File: config.mk
export PLATFORM = asap7
export DESIGN_NAME = instr_loader_flat
export DESIGN_NICKNAME = d
export VERILOG_FILES = /design/src/rtl/instr_loader_if.sv /design/src/rtl/instr_loader.sv /design/src/flat_wrapper.sv
export SDC_FILE = /design/constraint.sdc
export NUM_CORES = 1
export LEC_CHECK = 0
export BUFFER_PORTS_ARGS = -buffer_cell BUFx2_ASAP7_75t_R
export CORE_ASPECT_RATIO = 1.75
export CORE_MARGIN = 0.75
export CORE_UTILIZATION = 59
export CORNER = WC
export DETAILED_ROUTE_END_ITERATION = 12
export MAX_ROUTING_LAYER = M5
export PLACE_DENSITY = 0.82
export SETUP_SLACK_MARGIN = 10.0
export SLEW_MARGIN = 20
export SYNTH_ARGS = -nofsm -noshare
export SYNTH_HDL_FRONTEND = slang
export SYNTH_SLANG_ARGS = --single-unit
export TNS_END_PERCENT = 50
File: constraint.sdc
# times in ps, capacitances in fF
create_clock -name clk -period 470 [get_ports clk]
set_input_delay 94 -clock clk [delete_from_list [all_inputs] [get_ports clk]]
set_output_delay 94 -clock clk [all_outputs]
set_load 5 [all_outputs]
File: src/rtl/instr_loader_if.sv
// Byte-stream, instruction-memory and status signals of the instruction loader.
// master: the side that supplies the image and observes the loader.
// slave:  the loader itself.
interface instr_loader_if;
    logic        start;
    logic        byte_valid;
    logic [7:0]  byte_data;
    logic        byte_last;
    logic        byte_ready;
    logic        imem_we;
    logic [31:0] imem_addr;
    logic [31:0] imem_data;
    logic        cpu_n_rst;
    logic        busy;
    logic        done;
    logic        error;

    modport master (
        output start, byte_valid, byte_data, byte_last,
        input  byte_ready, imem_we, imem_addr, imem_data,
        input  cpu_n_rst, busy, done, error
    );

    modport slave (
        input  start, byte_valid, byte_data, byte_last,
        output byte_ready, imem_we, imem_addr, imem_data,
        output cpu_n_rst, busy, done, error
    );
endinterface

File: src/rtl/instr_loader.sv
// Instruction loader: assembles a big-endian byte stream into 32-bit words,
// writes them to instruction memory at consecutive word addresses and keeps
// the pipeline core in reset until a complete image has been loaded.
// Optional feature macro: LOADER_CHECKSUM_EN -- after the byte_last word one
// extra checksum word is consumed (not written) and compared against the
// 32-bit wrap-around sum of all written words.
module instr_loader #(
    parameter int MAX_WORDS = 256
) (
    input  logic          clk,
    input  logic          n_rst,
    instr_loader_if.slave bus
);
    typedef enum logic [2:0] {IDLE, LOAD, WRITE, DONE, ERR} state_t;

    localparam logic [31:0] LAST_WORD = 32'(MAX_WORDS - 1);

    state_t      state;
    state_t      nxt;
    logic [31:0] word_cnt;
    logic [1:0]  byte_cnt;
    logic [23:0] asm_q;     // bytes 0..2 of the word being assembled
    logic        last_q;    // word sitting in WRITE carried byte_last
    logic [31:0] word;
    logic        xfer;
`ifdef LOADER_CHECKSUM_EN
    logic [31:0] sum_q;     // running sum of written words
    logic        chk_q;     // image done, now collecting the checksum word
`endif

    // Byte 3 completes the word straight from the input bus.
    always_comb begin
        word = {asm_q, bus.byte_data};
        xfer = bus.byte_valid && bus.byte_ready;
    end

    // Next-state decode.
    always_comb begin
        nxt = state;
        case (state)
            IDLE, DONE, ERR: begin
                if (bus.start) nxt = LOAD;
            end
            LOAD: begin
                if (xfer) begin
                    if (byte_cnt == 2'd3) begin
                        nxt = WRITE;
`ifdef LOADER_CHECKSUM_EN
                        if (chk_q) nxt = (word == sum_q) ? DONE : ERR;
`endif
                    end else if (bus.byte_last) begin
                        // image ended mid-word: drop the partial word
                        nxt = ERR;
                    end
                end
            end
            WRITE: begin
                if (last_q) begin
`ifdef LOADER_CHECKSUM_EN
                    nxt = LOAD;
`else
                    nxt = DONE;
`endif
                end else if (word_cnt == LAST_WORD) begin
                    nxt = ERR;
                end else begin
                    nxt = LOAD;
                end
            end
            default: nxt = IDLE;
        endcase
    end

    // State, counters, assembly datapath and registered outputs.
    always_ff @(posedge clk) begin
        if (!n_rst) begin
            state          <= IDLE;
            word_cnt       <= '0;
            byte_cnt       <= '0;
            asm_q          <= '0;
            last_q         <= 1'b0;
            bus.byte_ready <= 1'b0;
            bus.imem_we    <= 1'b0;
            bus.imem_addr  <= '0;
            bus.imem_data  <= '0;
            bus.cpu_n_rst  <= 1'b0;
            bus.busy       <= 1'b0;
            bus.done       <= 1'b0;
            bus.error      <= 1'b0;
`ifdef LOADER_CHECKSUM_EN
            sum_q          <= '0;
            chk_q          <= 1'b0;
`endif
        end else begin
            case (state)
                IDLE, DONE, ERR: begin
                    if (bus.start) begin
                        word_cnt <= '0;
                        byte_cnt <= '0;
                        asm_q    <= '0;
                        last_q   <= 1'b0;
`ifdef LOADER_CHECKSUM_EN
                        sum_q    <= '0;
                        chk_q    <= 1'b0;
`endif
                    end
                end
                LOAD: begin
                    if (xfer) begin
                        byte_cnt <= byte_cnt + 2'd1;
                        case (byte_cnt)
                            2'd0:    asm_q[23:16] <= bus.byte_data;
                            2'd1:    asm_q[15:8]  <= bus.byte_data;
                            2'd2:    asm_q[7:0]   <= bus.byte_data;
                            default: ;
                        endcase
                        if (nxt == WRITE) begin
                            bus.imem_data <= word;
                            bus.imem_addr <= {word_cnt[29:0], 2'b00};
                            last_q        <= bus.byte_last;
                        end
                    end
                end
                WRITE: begin
                    word_cnt <= word_cnt + 32'd1;
`ifdef LOADER_CHECKSUM_EN
                    sum_q    <= sum_q + bus.imem_data;
                    if (last_q) chk_q <= 1'b1;
`endif
                end
                default: ;
            endcase

            state          <= nxt;
            bus.byte_ready <= (nxt == LOAD);
            bus.imem_we    <= (nxt == WRITE);
            bus.busy       <= (nxt == LOAD) || (nxt == WRITE);
            bus.done       <= (nxt == DONE);
            bus.error      <= (nxt == ERR);
            bus.cpu_n_rst  <= (nxt == DONE);
        end
    end
endmodule

File: src/flat_wrapper.sv
// flat-port wrapper written by rule: the top's interface ports become plain ports
module instr_loader_flat 
#(
    parameter int MAX_WORDS = 256
)
  (clk, n_rst, bus_start, bus_byte_valid, bus_byte_data, bus_byte_last, bus_byte_ready, bus_imem_we, bus_imem_addr, bus_imem_data, bus_cpu_n_rst, bus_busy, bus_done, bus_error);
  instr_loader_if bus_i ();
  input  logic clk;
  input  logic n_rst;
  input wire logic [$bits(bus_i.start)-1:0] bus_start;
  input wire logic [$bits(bus_i.byte_valid)-1:0] bus_byte_valid;
  input wire logic [$bits(bus_i.byte_data)-1:0] bus_byte_data;
  input wire logic [$bits(bus_i.byte_last)-1:0] bus_byte_last;
  output wire logic [$bits(bus_i.byte_ready)-1:0] bus_byte_ready;
  output wire logic [$bits(bus_i.imem_we)-1:0] bus_imem_we;
  output wire logic [$bits(bus_i.imem_addr)-1:0] bus_imem_addr;
  output wire logic [$bits(bus_i.imem_data)-1:0] bus_imem_data;
  output wire logic [$bits(bus_i.cpu_n_rst)-1:0] bus_cpu_n_rst;
  output wire logic [$bits(bus_i.busy)-1:0] bus_busy;
  output wire logic [$bits(bus_i.done)-1:0] bus_done;
  output wire logic [$bits(bus_i.error)-1:0] bus_error;
  assign bus_i.start = bus_start;
  assign bus_i.byte_valid = bus_byte_valid;
  assign bus_i.byte_data = bus_byte_data;
  assign bus_i.byte_last = bus_byte_last;
  assign bus_byte_ready = bus_i.byte_ready;
  assign bus_imem_we = bus_i.imem_we;
  assign bus_imem_addr = bus_i.imem_addr;
  assign bus_imem_data = bus_i.imem_data;
  assign bus_cpu_n_rst = bus_i.cpu_n_rst;
  assign bus_busy = bus_i.busy;
  assign bus_done = bus_i.done;
  assign bus_error = bus_i.error;
  instr_loader #(.MAX_WORDS(MAX_WORDS)) u_core (.clk(clk), .n_rst(n_rst), .bus(bus_i));
endmodule
==> results.yml, run 1 <==
pwr:
  power_switching_mw: 0.129
  clock_power_share_pct: 52.0
  sw_frac_of_total_pct: 22.1
  p_comb_share_pct: 4.2
  ir_drop_mv: 2.94
  powerDensity_nw_per_um2: 5620
  p_int_mw: 0.455
  sequentialPowerShare_pct: 43.8
  p_leak_nw: 1520
setup_path:
  critPathArrivalTime_ps: 560
  cp_slowest_stage_delay_ps: 102
  critPathMaxFanout: 39
  r2r_start: "u_core.state[0]$_SDFF_PN0_"
  critical_path.top_delay_family: "simple AND/OR/NAND/NOR gates"
  cp.required_ps: 583
  cp_slowest_cell: "DFFHQNx1"
  rrSetupSlack_ps: 23
  timing.critical_path.cells: "INVx1 > AND5x2 > NAND2x1 > BUFx3 > OA211x2"
  end_kind: "flop"
  worst_setup_path_start_kind: "flop"
  crit_type: "flop to flop"
  reg2reg_depth: 5
  cp_num_buf_inv: 2
  r2r_end: "u_core.bus.imem_data[7]$_SDFFE_PN0P_"
clock_network:
  ctsHoldBuffers: 0
  cts_tree: "built"
  clock_latency_ps: 126
  numCtsBuffers: 17
  cts_max_path_buffers: 2
  postCtsSetupRepairBufs: 0
  cts-resized-gates: 0
  root_buffer: "BUFx4"
  clk_pin_slew_ps: 23
  cts.htree.levels: 4
  numClockSinks: 128
cells_and_area:
  drive_gt1_share_pct: 39.8
  mostFrequentLayoutCell: "INVx1"
  diodes: 0
  final_cell_mix: "133 x INVx1, 128 x DFFHQNx1, 110 x BUFx2"
  fillers: 845
  area_growth_pct: 10.5
  nNetsFinal: 834
logic_synthesis:
  syn_avg_cell_area_um2: 0.117
  synthDistinctLibCells: 34
  yosys.area_share.simple_pct: 19.1
  synth_fa_ha_area_share_pct: 0
  async_reset_ff_share_pct: 0
  yosys_register_bits: 128
  synth.yosys.seq_area_share_pct: 39.5
  postSynthCellCount: 805
  syn-cell-area_um2: 94.4
  synth-xor-area-share_pct: 0
  synth_comb_area_leader: "compound AO/OA/AOI/OAI gates"
  synth-main-ff-cell: "DFFHQNx1"
  ys_warn_count: 1
  synth_compound_gate_area_share_pct: 25.4
sta:
  fin_skew_ps: 9.53
  finalSetupTns_ps: 0
  drv_slew: 0
  min_period_ps: 447
  fin_ws_ps: 23.0
  slew_headroom_pct: 35.7
  fmax_mhz: 2240
  rsz0062_at_grt: "no"
  finalSetupViolCount: 0
  finalHoldViolCount: 0
  fin_crit_sh_pct: 95.1
  tightest_slew_ps: 206
worst_hold_path:
  hp-start: "bus_byte_data[0]"
  min_path_type: "input port to flop"
  hold_end: "u_core.bus.imem_data[0]$_SDFFE_PN0P_"
  hold_depth: 2
drt:
  postRouteAntennaNets: 0
  drt-total-wl_mm: 1.97
  drt_first_pass_iters: 4
  drc: 0
  vias: 6899
  viasPerCell: 7.22
  drt-initial-drc-count: 138
  wire_per_inst_um: 2.06
place:
  io_buffer_count: 80
  post-place-ws_ps: 31.0
  gp_congestion: 0.599
  hpwlAfterDp_mm: 1.46
die:
  core_area_um2: 157
  rows: 61
  die_y_um: 18.2
  start_util_pct: 60.3
  die_w_um: 11.1
  boundaryPins: 83
  die-area_um2: 202
run_status:
  status: "completed"
grt:
  grt_max_degree: 40
  grt_pass1_wl_mm: 3.10
  grtUsageTotal_pct: 15.8
  grt_pass1_vias: 6586
  overflow: 0
flow_run:
  cap_violations: 0
## final cells by class
class	instances	area, µm²	area share [%]
Sequential cell	128	37.3	35.8
Clock inverter	10	1.20	1.15
Tap cell	122	3.56	3.41
Tie cell	2	0.0875	0.0838
Inverter	134	5.88	5.63
Timing Repair Buffer	119	9.14	8.76
Clock buffer	22	5.09	4.88
Multi-Input combinational cell	419	42.1	40.3
## logic make-up after synthesis
kind of cell | after synthesis
AND/OR/NAND/NOR | 189
AO/OA/AOI/OAI | 230
buffers and inverters | 257
flip-flops | 128
other | 1
## power by group through the flow
stage | combinational, mW | clock, mW | sequential, mW
3_5_place_dp | 0.0245 | 0 | 0.265
4_1_cts | 0.0246 | 0.306 | 0.257
2_1_floorplan | 0.0205 | 0 | 0.265
5_1_grt | 0.0258 | 0.316 | 0.257
3_3_place_gp | 0.0241 | 0 | 0.265
6_report | 0.0248 | 0.305 | 0.257
## routing by layer
layer	up-vias	GRT usage (%)	wire [µm]
M4	83	3.05	147
M6	0	-	0
M1	2714	-	-
M3	397	29.1	1130
M7	-	-	0
M5	0	4.70	92
M2	3705	21.3	594
## flip-flops by register name (all words and copies together) (netlist names)
signal and flops:
u_core.asm_q 24, u_core.bus.busy 1, u_core.bus.byte_ready 1, u_core.bus.done 1, u_core.bus.imem_addr 30, u_core.bus.imem_data 32
u_core.bus.imem_we 1, u_core.byte_cnt 2, u_core.last_q 1, u_core.state 3, u_core.word_cnt 32
## cells in the mapped netlist, types with 2 or more instances
library cell / number / share of area, %
AND2x2: 38 / 3.5
AND3x1: 36 / 3.3
AND4x1: 15 / 1.6
AND5x1: 6 / 0.74
AO21x1: 90 / 8.3
AO32x1: 4 / 0.49
AOI21x1: 2 / 0.25
BUFx2: 118 / 9.1
BUFx3: 4 / 0.37
DFFHQNx1: 128 / 40
INVx1: 133 / 6.2
NAND2x1: 12 / 1.1
NOR2x1: 19 / 1.8
NOR3x1: 2 / 0.34
OA211x2: 96 / 12
OA21x2: 28 / 3.0
OAI21x1: 5 / 0.62
OR2x2: 5 / 0.46
OR2x4: 4 / 0.49
OR3x1: 23 / 2.1
OR4x1: 15 / 1.6
OR4x2: 3 / 0.37
OR5x1: 8 / 0.99
## metrics by stage
step                area [µm²]  total power [mW]  utilization [%]  hold slack (ps)  std cells
floorplan                 94.5             0.286                -             95.6        806
global placement          98.1             0.289             62.6              100        924
detailed placement        98.1             0.290             62.6              102        924
CTS                        104             0.588             66.7             22.1        956
global route               104             0.598             66.7             16.6        956
finish                     104             0.586             66.7             25.5        956
## how the worst max path moves through the flow
stage	from	end	slack [ps]	depth (start not counted)
global placement	u_core.word_cnt[3]$_SDFFE_PN0P_	u_core.word_cnt[31]$_SDFFE_PN0P_	38	5
global route	u_core.state[0]$_SDFF_PN0_	u_core.bus.imem_addr[11]$_SDFFE_PN0P_	10	5
finish	u_core.state[0]$_SDFF_PN0_	u_core.bus.imem_data[7]$_SDFFE_PN0P_	23	5
detailed placement	u_core.state[0]$_SDFF_PN0_	u_core.last_q$_SDFFE_PN0P_	31	6
CTS	u_core.state[0]$_SDFF_PN0_	u_core.bus.imem_data[7]$_SDFFE_PN0P_	28	5
floorplan	u_core.word_cnt[3]$_SDFFE_PN0P_	u_core.word_cnt[10]$_SDFFE_PN0P_	20	6
Power figures use the tool's default switching activity.
==> run 2, diff against run 1 <==
- ABC_AREA: unset -> 1
- RECOVER_POWER: unset -> 50
==> results.yml, run 2 <==
clock_network:
  cts_max_path_buffers: 2
  ctsHoldBuffers: 0
  numCtsBuffers: 17
  clock_latency_ps: 124
  postCtsSetupRepairBufs: 0
  numClockSinks: 128
  cts_tree: "built"
  root_buffer: "BUFx4"
  cts-resized-gates: 0
  clk_pin_slew_ps: 23
  cts.htree.levels: 4
cells_and_area:
  final_cell_mix: "142 x INVx1, 142 x OA21x2, 128 x DFFHQNx1"
  drive_gt1_share_pct: 38.5
  design_area_um2: 105
  diodes: 0
  nNetsFinal: 849
  area_growth_pct: 14.3
  biggestRegsByFlops: "u_core.bus.imem_data: 32 flops, u_core.word_cnt: 32 flops, u_core.bus.imem_addr: 30 flops"
die:
  rows: 60
  die-area_um2: 197
  die_y_um: 18.0
  core_area_um2: 152
  boundaryPins: 83
  die_w_um: 10.9
  start_util_pct: 60.5
worst_hold_path:
  min_path_type: "input port to flop"
pwr:
  sequentialPowerShare_pct: 44.8
  powerDensity_nw_per_um2: 5650
  p_leak_nw: 1420
  ir_drop_mv: 2.51
  sw_frac_of_total_pct: 25.0
  p_int_mw: 0.445
  clock_power_share_pct: 46.1
  power_switching_mw: 0.149
  p_comb_share_pct: 9.2
drt:
  drt-initial-drc-count: 113
  vias: 6267
  viasPerCell: 6.47
  m3_length_mm: 1.09
  m4_length_um: 93
  postRouteAntennaNets: 0
  drc: 0
  wl_m2_um: 566
  drt-total-wl_mm: 1.82
  drt_first_pass_iters: 3
  wire_per_inst_um: 1.88
logic_synthesis:
  synth_area_leader_cell: "DFFHQNx1"
  syn_avg_cell_area_um2: 0.122
  postSynthCellCount: 757
  synth.most_common_cell: "INVx1"
  yosys_register_bits: 128
  async_reset_ff_share_pct: 0
  synth.yosys.seq_area_share_pct: 40.5
  synth_area_leaders: "DFFHQNx1 41%, OA21x2 16%, INVx1 6.8%, NAND2x1 5.9%, AOI21x1 5.1%"
  synth-main-ff-cell: "DFFHQNx1"
  ys_warn_count: 1
  syn-cell-area_um2: 92.1
  synthDistinctLibCells: 35
  synth_top_area_share_pct: 40.5
  netlist_top_cells_count: "144 x INVx1, 142 x OA21x2, 128 x DFFHQNx1, 62 x NAND2x1, 46 x NOR2x1"
place:
  hpwlAfterDp_mm: 1.40
  placed_area_um2: 99.6
  io_buffer_count: 80
  gp_congestion: 0.600
flow_run:
  cap_violations: 0
sta:
  drv_slew: 0
  finalSetupTns_ps: 0
  finalSetupViolCount: 0
  min_period_ps: 435
  slew_headroom_pct: 45.3
  fin_crit_sh_pct: 92.5
  tightest_slew_ps: 175
  finalHoldViolCount: 0
  fmax_mhz: 2300
  rsz0062_at_grt: "no"
  fin_skew_ps: 8.44
setup_path:
  end_kind: "flop"
  cp.required_ps: 567
  crit_type: "flop to flop"
  critPathArrivalTime_ps: 531
  worst_setup_path_start_kind: "flop"
  critPathMaxFanout: 16
grt:
  grtUsageTotal_pct: 15.2
  grt_pass1_wl_mm: 2.95
  grt_pass1_vias: 6234
  overflow: 0
  grt_max_degree: 76
run_status:
  status: "completed"
run 2: power by group through the flow:
stage | Sequential, mW | Clock [mW] | Combinational [mW]
after floorplan | 0.275 | 0 | 0.0483
after global placement | 0.275 | 0 | 0.0534
after detailed placement | 0.275 | 0 | 0.0542
after CTS | 0.267 | 0.275 | 0.0546
after global routing | 0.267 | 0.284 | 0.0570
final | 0.267 | 0.274 | 0.0545
run 2: layout make-up:
| class | count | area (µm²) |
|---|---|---|
| clock inverter | 12 | 1.56 |
| sequential | 128 | 37.3 |
| tap | 120 | 3.50 |
| tie | 2 | 0.0875 |
| fill | 798 | 46.9 |
| multi-input combinational | 438 | 44.2 |
| clock buffer | 20 | 4.21 |
| timing repair buffer | 101 | 7.73 |
| inverter | 148 | 6.63 |
run 2: kinds of logic (layout without fill, tap and decap cells):
family                 after synthesis  in the layout  synth area share, %
buffers and inverters              190            281                 11.2
XOR/XNOR                             1              1                0.174
AO/OA/AOI/OAI                      237            237                 27.5
AND/OR/NAND/NOR                    200            200                 20.5
flip-flops                         128            128                 40.5
other                                1              2               0.0475
run 2: worst max-delay path, cell delays in order, from the launching register on:
cell and delay, ps:
DFFHQNx1 103, INVx4 26, AND3x4 57, INVx2 17, OR3x2 65, OAI21x1 23, BUFx3 59, OAI21x1 28
AOI21x1 27
run 2: stage by stage:
step	power, mW	util, %	hold slack [ps]	worst slack [ps]	std cells
finish	0.595	69.2	4.59	35.1	969
global route	0.608	69.2	0.235	20.8	969
CTS	0.596	69.2	4.04	35.7	969
detailed placement	0.329	65.5	99.3	42.3	937
global placement	0.328	65.5	95.7	44.8	937
floorplan	0.323	-	91.4	49.9	758
run 2: final timing paths:
path | startpoint | end | slack (ps) | cells past startpoint
setup reg to reg | u_core.state[0]$_SDFF_PN0_ | u_core.asm_q[6]$_SDFFE_PN0P_ | 35 | 8
hold reg to reg | u_core.word_cnt[31]$_SDFFE_PN0P_ | u_core.word_cnt[31]$_SDFFE_PN0P_ | 99 | 2
setup / recovery | u_core.state[0]$_SDFF_PN0_ | u_core.asm_q[6]$_SDFFE_PN0P_ | 35 | 8
hold / removal | bus_byte_last | u_core.last_q$_SDFFE_PN0P_ | 5 | 2
run 2: per-layer routing:
layer  global-route usage [%]  vias to the layer above  share of wire (%)
M4                       2.72                       76                5.1
M7                          -                        -                  0
M5                       3.66                        0                3.6
M3                       29.3                      274                 60
M2                       19.9                     3368                 31
M6                          -                        0                  0
M1                          -                     2549                  -
==> run 3, diff against run 2 <==
- CORE_UTILIZATION: 59 -> 55
- HOLD_SLACK_MARGIN: unset -> 15.0
- PLACE_DENSITY: 0.82 -> 0.77
==> results.yml, run 3 (synthesis results as in run 2) <==
grt:
  grt_max_degree: 60
  grt_pass1_wl_mm: 2.89
  overflow: 0
  grtUsageTotal_pct: 14.2
  grt_pass1_vias: 6225
run_status:
  status: "completed"
place:
  gp_congestion: 0.554
  post-place-ws_ps: 36.7
  io_buffer_count: 80
  hpwlAfterDp_mm: 1.35
sta:
  fin_skew_ps: 8.84
  drv_slew: 0
  fin_ws_ps: 23.5
  finalHoldViolCount: 0
  fmax_mhz: 2240
  slew_headroom_pct: 36.6
  tightest_slew_ps: 203
  fin_crit_sh_pct: 95.0
  finalSetupTns_ps: 0
  rsz0062_at_grt: "no"
  min_period_ps: 446
  finalSetupViolCount: 0
drt:
  drc: 0
  drt_first_pass_iters: 3
  wire_per_inst_um: 1.81
  vias: 6195
  drt-total-wl_mm: 1.78
  viasPerCell: 6.30
  postRouteAntennaNets: 0
  drt-initial-drc-count: 132
clock_network:
  cts_tree: "built"
  clk_pin_slew_ps: 24
  numCtsBuffers: 17
  numClockSinks: 128
  root_buffer: "BUFx4"
  clock_latency_ps: 125
  postCtsSetupRepairBufs: 0
  cts_max_path_buffers: 2
  cts.htree.levels: 4
die:
  die-area_um2: 210
  rows: 63
  core_area_um2: 166
  die_y_um: 18.6
  start_util_pct: 55.4
  die_w_um: 11.3
  boundaryPins: 83
worst_hold_path:
  min_path_type: "input port to flop"
  hold_end: "u_core.bus.imem_data[5]$_SDFFE_PN0P_"
  hold_depth: 3
  hp-start: "bus_byte_data[5]"
setup_path:
  reg2reg_depth: 8
  critPathMaxFanout: 12
  r2r_end: "u_core.word_cnt[17]$_SDFFE_PN0P_"
  worst_setup_path_start_kind: "flop"
  rrSetupSlack_ps: 24
  r2r_start: "u_core.state[2]$_SDFF_PN0_"
  critPathArrivalTime_ps: 546
  end_kind: "flop"
  crit_type: "flop to flop"
  cp.required_ps: 570
pwr:
  power_mw: 0.621
  powerDensity_nw_per_um2: 5830
  p_leak_nw: 1440
  ir_drop_mv: 3.41
cells_and_area:
  biggestRegsByFlops: "u_core.bus.imem_data: 32 flops, u_core.word_cnt: 32 flops, u_core.bus.imem_addr: 30 flops"
  fillers: 950
  diodes: 0
  area_growth_pct: 15.6
  fin_util_pct: 64.0
  final_cell_mix: "142 x INVx1, 142 x OA21x2, 128 x DFFHQNx1"
  nNetsFinal: 857
  drive_gt1_share_pct: 39.1
flow_run:
  cap_violations: 0
==> run 3: cell count changes in the layout (fill, tap and decap cells not counted), sizes merged <==
cell	before	now
CKINVDC	2	1
BUF	121	130
==> run 3: cell type report <==
| cell class | count | area [µm²] | area share [%] |
|---|---|---|---|
| well taps | 126 | 3.67 | 3.45 |
| tie cells | 2 | 0.0875 | 0.0822 |
| multi-input cells | 438 | 44.3 | 41.6 |
| clock buffers | 21 | 4.88 | 4.59 |
| clock inverters | 11 | 1.25 | 1.18 |
| repair buffers | 109 | 8.30 | 7.79 |
| flip-flops and latches | 128 | 37.3 | 35.1 |
| inverters | 148 | 6.63 | 6.23 |
==> run 3: metal layers <==
| metal | vias to the layer above | GRT usage [%] | routed length [µm] | share of wire [%] |
|---|---|---|---|---|
| M7 | - | - | 0 | 0 |
| M6 | 0 | - | 0 | 0 |
| M5 | 0 | 3.36 | 53 | 3.0 |
| M4 | 64 | 2.73 | 91 | 5.1 |
| M3 | 221 | 26.8 | 1070 | 60 |
| M2 | 3345 | 19.1 | 558 | 31 |
| M1 | 2565 | - | - | - |
==> run 3: worst max path at each step <==
| stage | startpoint | endpoint | slack, ps | depth (start not counted) |
|---|---|---|---|---|
| after CTS | u_core.state[0]$_SDFF_PN0_ | u_core.bus.imem_data[19]$_SDFFE_PN0P_ | 36 | 6 |
| after global routing | u_core.state[2]$_SDFF_PN0_ | u_core.word_cnt[17]$_SDFFE_PN0P_ | 13 | 8 |
| after detailed placement | u_core.state[2]$_SDFF_PN0_ | u_core.bus.imem_addr[18]$_SDFFE_PN0P_ | 37 | 5 |
| after global placement | u_core.state[2]$_SDFF_PN0_ | u_core.bus.imem_data[25]$_SDFFE_PN0P_ | 40 | 5 |
| final | u_core.state[2]$_SDFF_PN0_ | u_core.word_cnt[17]$_SDFFE_PN0P_ | 24 | 8 |
| after floorplan | u_core.state[2]$_SDFF_PN0_ | u_core.asm_q[13]$_SDFFE_PN0P_ | 50 | 8 |
==> run 3: worst max-delay path: stages, from the launching register on <==
cell and delay [ps]:
DFFHQNx1 109, INVx4 22, OR3x2 36, NAND2x2 21, NAND2x2 55, BUFx2 85, AND3x1 56, NAND2x1 19
OAI21x1 15
==> run 3: where the power goes <==
group / switching [mW] / leakage, nW / internal, mW
Clock: 0.114 / 121 / 0.185
Sequential: 0.00220 / 328 / 0.264
Combinational: 0.0320 / 988 / 0.0221
==> run 3: timing repair <==
item	in CTS	in global routing
resized for setup	0	0
endpoints found under the hold margin	9	0
hold buffers	9	0
==> run 3: through the flow <==
stage / std cells / hold WS [ps] / cell area [µm²]
2_1_floorplan: 758 / 91.4 / 92.1
3_3_place_gp: 942 / 95.1 / 99.8
3_5_place_dp: 942 / 98.7 / 99.8
4_1_cts: 983 / 29.3 / 107
5_1_grt: 983 / 25.5 / 106
6_report: 983 / 32.1 / 106
